### src/rtl/l1_l2_arbiter.sv
// Shares one unified-L2 port between the L1 I-cache and D-cache: grants one
// requester, drives L2 from a latched copy of its request, routes the response back.
module l1_l2_arbiter #(
  parameter int ADDR_WIDTH     = 16,
  parameter int DATA_WIDTH     = 128,
  parameter int FIXED_PRIORITY = 0,
  parameter int CNT_WIDTH      = 16
) (
  input  logic                  clk,
  input  logic                  reset,
  input  logic                  i_read,
  input  logic [ADDR_WIDTH-1:0] i_addr,
  output logic [DATA_WIDTH-1:0] i_rdata,
  output logic                  i_resp,
  input  logic                  d_read,
  input  logic                  d_write,
  input  logic [ADDR_WIDTH-1:0] d_addr,
  input  logic [DATA_WIDTH-1:0] d_wdata,
  output logic [DATA_WIDTH-1:0] d_rdata,
  output logic                  d_resp,
  output logic                  l2_read,
  output logic                  l2_write,
  output logic [ADDR_WIDTH-1:0] l2_addr,
  output logic [DATA_WIDTH-1:0] l2_wdata,
  input  logic [DATA_WIDTH-1:0] l2_rdata,
  input  logic                  l2_resp,
  output logic [CNT_WIDTH-1:0]  i_wait_cnt,
  output logic [CNT_WIDTH-1:0]  d_wait_cnt,
  output logic [1:0]            dbg_state_o
);

  // Handshake: L1 requests are levels held until their one-cycle resp pulse; the
  // L2 strobe is held from the cycle after the grant until the cycle l2_resp is high.
  typedef enum logic [1:0] {
    IDLE    = 2'd0,
    SERVE_I = 2'd1,
    SERVE_D = 2'd2,
    DONE    = 2'd3
  } state_t;

  state_t                state_q;
  logic                  last_d_q;
  logic                  l2_read_q;
  logic                  l2_write_q;
  logic [ADDR_WIDTH-1:0] addr_q;
  logic [DATA_WIDTH-1:0] wdata_q;
  logic [CNT_WIDTH-1:0]  i_wait_q, i_wait_d;
  logic [CNT_WIDTH-1:0]  d_wait_q, d_wait_d;
  logic                  d_req;
  logic                  grant_d;
  logic                  i_wait_inc;
  logic                  d_wait_inc;

  assign d_req   = d_read | d_write;
  // On a conflict the D-cache wins when fixed priority is set or the I-cache went last.
  assign grant_d = d_req & (~i_read | (FIXED_PRIORITY != 0) | ~last_d_q);

  always_ff @(posedge clk or posedge reset) begin
    if (reset) begin
      state_q    <= IDLE;
      last_d_q   <= 1'b0;
      l2_read_q  <= 1'b0;
      l2_write_q <= 1'b0;
      addr_q     <= '0;
      wdata_q    <= '0;
    end else begin
      case (state_q)
        IDLE: begin
          if (i_read || d_req) begin
            state_q    <= grant_d ? SERVE_D : SERVE_I;
            last_d_q   <= grant_d;
            addr_q     <= grant_d ? d_addr : i_addr;
            wdata_q    <= grant_d ? d_wdata : '0;
            l2_write_q <= grant_d & d_write;
            l2_read_q  <= ~(grant_d & d_write);
          end
        end
        SERVE_I, SERVE_D: begin
          if (l2_resp) begin
            state_q    <= DONE;
            l2_read_q  <= 1'b0;
            l2_write_q <= 1'b0;
          end
        end
        default: state_q <= IDLE;
      endcase
    end
  end

  // The DONE bubble still belongs to the previous winner for wait accounting.
  assign i_wait_inc = i_read & ((state_q == SERVE_D) | ((state_q == DONE) & last_d_q));
  assign d_wait_inc = d_req & ((state_q == SERVE_I) | ((state_q == DONE) & ~last_d_q));
  assign i_wait_d   = (i_wait_inc && !(&i_wait_q)) ? i_wait_q + CNT_WIDTH'(1) : i_wait_q;
  assign d_wait_d   = (d_wait_inc && !(&d_wait_q)) ? d_wait_q + CNT_WIDTH'(1) : d_wait_q;

  always_ff @(posedge clk or posedge reset) begin
    if (reset) begin
      i_wait_q <= '0;
      d_wait_q <= '0;
    end else begin
      i_wait_q <= i_wait_d;
      d_wait_q <= d_wait_d;
    end
  end

  assign i_resp      = l2_resp & (state_q == SERVE_I);
  assign d_resp      = l2_resp & (state_q == SERVE_D);
  assign i_rdata     = i_resp ? l2_rdata : '0;
  assign d_rdata     = d_resp ? l2_rdata : '0;
  assign l2_read     = l2_read_q;
  assign l2_write    = l2_write_q;
  assign l2_addr     = addr_q;
  assign l2_wdata    = wdata_q;
  assign i_wait_cnt  = i_wait_q;
  assign d_wait_cnt  = d_wait_q;
  assign dbg_state_o = state_q;

endmodule
### config.mk
export PLATFORM = ihp-sg13g2
export DESIGN_NAME = l1_l2_arbiter
export DESIGN_NICKNAME = d
export VERILOG_FILES = /design/src/rtl/l1_l2_arbiter.sv
export SDC_FILE = /design/constraint.sdc
export NUM_CORES = 1
export LEC_CHECK = 0
export BUFFER_PORTS_ARGS = -buffer_cell sg13g2_buf_1
export CORE_UTILIZATION = 30
export CTS_BUF_LIST = sg13g2_buf_4
export CTS_CLUSTER_SIZE = 7
export DETAILED_ROUTE_END_ITERATION = 7
export HOLD_SLACK_MARGIN = 0.1
export PLACE_DENSITY = 0.58
export SLEW_MARGIN = 20
export SYNTH_ARGS = -nofsm -noshare
export SYNTH_HDL_FRONTEND = slang
export SYNTH_SLANG_ARGS = --single-unit
### constraint.sdc
create_clock -name clk -period 6.5 [get_ports clk]
set_input_delay 0.65 -clock clk [delete_from_list [all_inputs] [get_ports clk]]
set_output_delay 0.65 -clock clk [all_outputs]
set_load 0.02 [all_outputs]
==> flow_summary.yaml, run 1 <==
outcome:
  outcome: "finished, violations left"
  failed_checks: "max-fanout violations"
clock_network:
  cts_htree_levels: 5
  cts_root_buf: "buf_4"
  clock_latency_ps: 390
  ctsHoldBuffers: 0
  postCtsSetupBuffers: 0
  path_clk_slew_ps: 40
  numCtsBuffers: 49
  cts_tree: "built"
  clock-sinks: 181
  cts.path.max_buffers: 3
  ctsResizeCount: 0
setup_path:
  r2r_slack_ps: 3980
  cp-start-kind: "primary input"
  r2r-start: "dbg_state_o[1]$_DFFE_PP0P_"
  critical_path_class: "primary input to primary output"
  cpPeakStageDelay_ps: 190
  crit_end: "i_rdata[39]"
  regToRegEndpoint: "l2_wdata[53]$_DFFE_PP0P_"
  end_kind: "primary output"
  required_ps: 5850
  slowest_stage: "buf_1"
  setup.worst_path.start: "l2_resp"
  ff2ff_path_depth: 11
  arrival_ps: 2500
  worstPathCellList: "buf_1 > nor2b_1 > nand2_1 > inv_1 > buf_1 > buf_1 > buf_1 > buf_1 > buf_1 > buf_1 > and2_1 > buf_1"
  cp_max_fo: 8
  cp_common_cell: "buf_1"
sta:
  fmax_ghz: 0.3178
  finalSetupTns_ps: 0
  drv_slew: 0
  skew_ps: 13.83
  maxSlewHeadroom_pct: 81.22
  finalCriticalPeriod_ps: 3147
  worst_slew_pin_slew_ps: 470.8
  period_share_pct: 48.42
  drv_fanout: 1
  hold_violations: 0
  holdWs_ps: 290.9
  rsz0062_at_grt: "false"
  setup_viol: 0
synthesis:
  synth_area_leaders: "dfrbpq_1 52%, and2_1 14%, nand3_1 7.3%, o21ai_1 7.2%, mux2_1 4.5%"
  ys.warnings.count: 1
  netlist_area_um2: 17170
  synth_top_area_share_pct: 51.65
  syn_nets: 1383
  ys_types: 31
  yosys_register_bits: 181
  syn_inst: 1089
  avgSynthCellArea_um2: 15.76
  yosysTopAreaCell: "dfrbpq_1"
  seq_area_frac_synth_pct: 51.65
  synth_ff_type: "dfrbpq_1"
placement:
  numPortBuffers: 731
  dpl.hpwl_um: 61910
  place_congestion: 0.7262
  dp_cells: 1870
pwr:
  switching_power_mw: 1.546
  combPwrFrac_pct: 37.1
  seq_power_share_pct: 49.8
  ir_drop_uv: 2223
  leakagePower_nw: 2104
  power_density_nw_per_um2: 189.3
  p_int_mw: 2.882
  switching_share_pct: 34.90
  pwr-share-clk_pct: 13.1
die:
  die-area_um2: 75200
  coreArea_um2: 55910
  start_util_pct: 30.71
  tap_cells: 0
  io_pins: 732
  die_x_um: 274.2
  rows: 62
  die_h_um: 274.2
final_layout:
  layout-area-overhead-vs-synth_pct: 36.31
  fin_nets: 2215
  layout-drive-gt1-share_pct: 2.798
  instances_no_fill: 1930
  final_cell_mix: "870 x buf_1, 265 x and2_1, 181 x dfrbpq_1"
  diodes: 0
  layout.cells.most_common: "buf_1"
routing:
  wl_per_cell_um: 36.66
  firstDrtPassIters: 5
  routed_wl_um: 70760
  vias_per_cell: 5.607
  route.detailed.drc: 0
  ant_nets: 0
  vias: 10820
  drtIter0Drc: 629
global_routing:
  grt_start_max_net_pins: 17
  grt_usage_pct: 11.81
  first_global_vias: 11040
  overflow: 0
  grt_pass1_wl_um: 97230
  antenna_found_initial: 1
worst_hold_path:
  hp-class: "flop to flop"
job:
  max_cap_viol_count: 0
logic make-up after synthesis:
family / share of synthesized area (%)
xor+xnor: 1.099
buf+inv: 9.491
simple gates: 25.34
flops: 51.65
compound gates: 7.873
mux: 4.545
worst min-delay path by stage:
stage	depth (start not counted)	startpoint	slack, ps	to
floorplan	1	last_d_q$_DFFE_PP0P_	330	last_d_q$_DFFE_PP0P_
global placement	2	d_wait_cnt[15]$_DFFE_PP0P_	280	d_wait_cnt[15]$_DFFE_PP0P_
detailed placement	1	i_wait_cnt[6]$_DFFE_PP0P_	280	i_wait_cnt[6]$_DFFE_PP0P_
CTS	1	i_wait_cnt[6]$_DFFE_PP0P_	300	i_wait_cnt[6]$_DFFE_PP0P_
global route	1	i_wait_cnt[6]$_DFFE_PP0P_	310	i_wait_cnt[6]$_DFFE_PP0P_
finish	1	i_wait_cnt[6]$_DFFE_PP0P_	290	i_wait_cnt[6]$_DFFE_PP0P_
state kept, by name, summed over array words and instances (netlist names):
signal	flops
l2_write	1
i_wait_cnt	16
d_wait_cnt	16
l2_addr	16
last_d_q	1
l2_read	1
dbg_state_o	2
l2_wdata	128
through the flow:
step / utilization, % / power (mW) / setup slack (ps) / area [um^2]
2_1_floorplan: - / 3.245 / 2569 / 17170
3_3_place_gp: 40.48 / 3.861 / 3476 / 22630
3_5_place_dp: 40.48 / 3.870 / 3409 / 22630
4_1_cts: 41.86 / 4.453 / 3398 / 23400
5_1_grt: 41.86 / 4.666 / 3227 / 23400
6_report: 41.86 / 4.430 / 3353 / 23400
worst max-delay path, delay by kind of cell:
family | cells | cell delay, ps
buffers and inverters | 9 | 1450
and+or+nand+nor | 3 | 390
layout make-up:
class,count,area (um^2)
flip-flops and latches,181,8867
clock inverters,11,59.88
repair buffers,870,6314
fillers,3650,32510
multi-input cells,676,6672
inverters,143,778.4
clock buffers,49,711.2
power groups by stage:
stage          logic [mW]  clock network (mW)  registers (mW)
2_1_floorplan       0.827                   0            2.42
3_3_place_gp         1.64                   0            2.22
3_5_place_dp         1.64                   0            2.23
4_1_cts              1.65               0.594            2.21
5_1_grt              1.79               0.643            2.24
6_report             1.65               0.580            2.21
metal layers:
layer | GRT usage (%) | routed length (um) | vias to the layer above
Metal4 | 1.058 | 3572 | 14
Metal3 | 19.35 | 32440 | 352
Metal1 | - | - | 5308
Metal2 | 27.48 | 34350 | 5147
Metal5 | 0.2265 | 392 | -
synthesized netlist by cell type, drive strengths merged, types with 7 or more instances:
master and n:
buf 89, nand4 16, inv 143, a21oi 8, dfrbpq 181, nor3 9, nand3 139, xnor2 7
nand2 15, o21ai 137, and2 265, mux2 43
Power figures use the tool's default switching activity.
==> run 2: changes to the inputs <==
clock period = 3.2 ns   (was 6.5 ns; I/O delays follow)
==> run 2 against run 1 <==
Largest cell class unchanged. The run still ends with max-fanout violations unresolved. Sequential power up 100%. Worst setup slack worse by 2400 ps. Register-to-register slack worse by 2600 ps. Highest routed layer unchanged. Critical path type is now flop to primary output.
==> flow_summary.yaml, run 2 (synthesis gave the netlist of run 1 again) <==
sta:
  period_share_pct: 69.94
  worst_slew_pin_slew_ps: 688.9
  skew_ps: 11.82
  rsz0062_at_grt: "false"
  fmax_ghz: 0.4468
  hold_violations: 0
  finalSetupTns_ps: 0
  drv_fanout: 1
  drv_slew: 0
  finalCriticalPeriod_ps: 2238
  maxSlewHeadroom_pct: 72.53
  holdWs_ps: 195.6
  setup_ws_ps: 962.0
  setup_viol: 0
global_routing:
  grt_start_max_net_pins: 17
  first_global_vias: 11770
  overflow: 0
  grt_usage_pct: 11.43
  antenna_found_initial: 0
  grt_pass1_wl_um: 96300
worst_hold_path:
  hp-class: "primary input to flop"
clock_network:
  path_clk_slew_ps: 50
  cts.path.max_buffers: 3
  cts_root_buf: "buf_4"
  cts_tree: "built"
  clock-sinks: 181
  cts_htree_levels: 5
  numCtsBuffers: 49
  clock_latency_ps: 390
placement:
  place_ws_ps: 1123
  place_area_um2: 22720
  numPortBuffers: 731
  dpl.hpwl_um: 57400
  dp_cells: 1881
  place_congestion: 0.7330
routing:
  vias_per_cell: 5.510
  route.detailed.drc: 0
  wl_per_cell_um: 33.09
  firstDrtPassIters: 5
  drt-metal2-wl_um: 33040
  routed_wl_um: 68500
  drtIter0Drc: 657
  wl_metal3_um: 31100
  vias: 11410
  routed-wl-metal4_um: 3879
  ant_nets: 0
setup_path:
  critical_path_class: "flop to primary output"
  r2r-start: "dbg_state_o[0]$_DFFE_PP0P_"
  regToRegEndpoint: "l2_wdata[101]$_DFFE_PP0P_"
  ff2ff_path_depth: 6
  arrival_ps: 1920
  crit_end: "d_rdata[78]"
  required_ps: 2880
  end_kind: "primary output"
  cpPeakStageDelay_ps: 250
  r2r_slack_ps: 1350
  setup.worst_path.start: "dbg_state_o[0]$_DFFE_PP0P_"
  cp_common_cell: "buf_1"
  worstPathCellList: "nor2b_1 > nand2_1 > inv_1 > buf_1 > buf_1 > buf_1 > and2_1 > buf_1"
  cp_max_fo: 8
  slowest_stage: "dfrbpq_1"
  cp-start-kind: "flop"
die:
  rows: 62
  die_x_um: 274.2
  io_pins: 732
  die-area_um2: 75200
  die_h_um: 274.2
  coreArea_um2: 55910
  start_util_pct: 30.71
  tap_cells: 0
final_layout:
  fillers: 3400
  instances_no_fill: 2070
  final_cell_mix: "877 x buf_1, 265 x and2_1, 181 x dfrbpq_1"
  layout.cells.most_common: "buf_1"
  layout-area-overhead-vs-synth_pct: 49.10
  fin_nets: 2355
  diodes: 0
  largest_reg_flops: 128
  layout-drive-gt1-share_pct: 2.850
  final_area_um2: 25600
  post-route-util_pct: 45.78
outcome:
  outcome: "finished, violations left"
  failed_checks: "max-fanout violations"
pwr:
  power_density_nw_per_um2: 355.9
  leakagePower_nw: 2039
  p_total_mw: 9.110
  ir_drop_uv: 4595
job:
  max_cap_viol_count: 0
==> run 2: area by class of cell <==
| cell class | count | area, um^2 | share of cell area (%) |
|---|---|---|---|
| clock buffers | 49 | 711.2 | 2.779 |
| clock inverters | 11 | 59.88 | 0.2339 |
| inverters | 143 | 780.2 | 3.048 |
| multi-input cells | 676 | 6672 | 26.06 |
| flip-flops and latches | 181 | 8867 | 34.64 |
| repair buffers | 1010 | 8508 | 33.24 |
==> run 2: worst min-delay path by stage <==
stage	depth (start not counted)	from	end	slack [ps]
global route	3	i_read	dbg_state_o[0]$_DFFE_PP0P_	170
CTS	3	d_wdata[6]	l2_wdata[6]$_DFFE_PP0P_	100
finish	3	i_read	dbg_state_o[0]$_DFFE_PP0P_	200
floorplan	1	last_d_q$_DFFE_PP0P_	last_d_q$_DFFE_PP0P_	330
global placement	2	d_wait_cnt[15]$_DFFE_PP0P_	d_wait_cnt[15]$_DFFE_PP0P_	280
detailed placement	2	d_wait_cnt[15]$_DFFE_PP0P_	d_wait_cnt[15]$_DFFE_PP0P_	280
==> run 2: report_power, final <==
part / internal [mW] / switching [mW]
combinational: 1.22 / 2.25
sequential: 4.17 / 0.303
clock: 0.572 / 0.600
==> run 2: metal layers <==
metal   up-vias  part of all wire, %  GRT usage (%)
Metal5        -                 0.71         0.2627
Metal4       18                  5.7          1.013
Metal1     5606                    -              -
Metal2     5380                   48          26.63
Metal3      402                   45          18.65
==> run 2: critical path, delay by kind of cell (launching register included) <==
| kind | cells | cell delay, ps |
|---|---|---|
| simple gates | 3 | 340 |
| buf+inv | 5 | 940 |
| flops | 1 | 250 |
==> run 2: timing repair <==
item | in CTS | in global routing
hold buffers | 125 | 4
resized for setup | 0 | 0
endpoints found under the hold margin | 125 | 4
setup buffers | 0 | 0
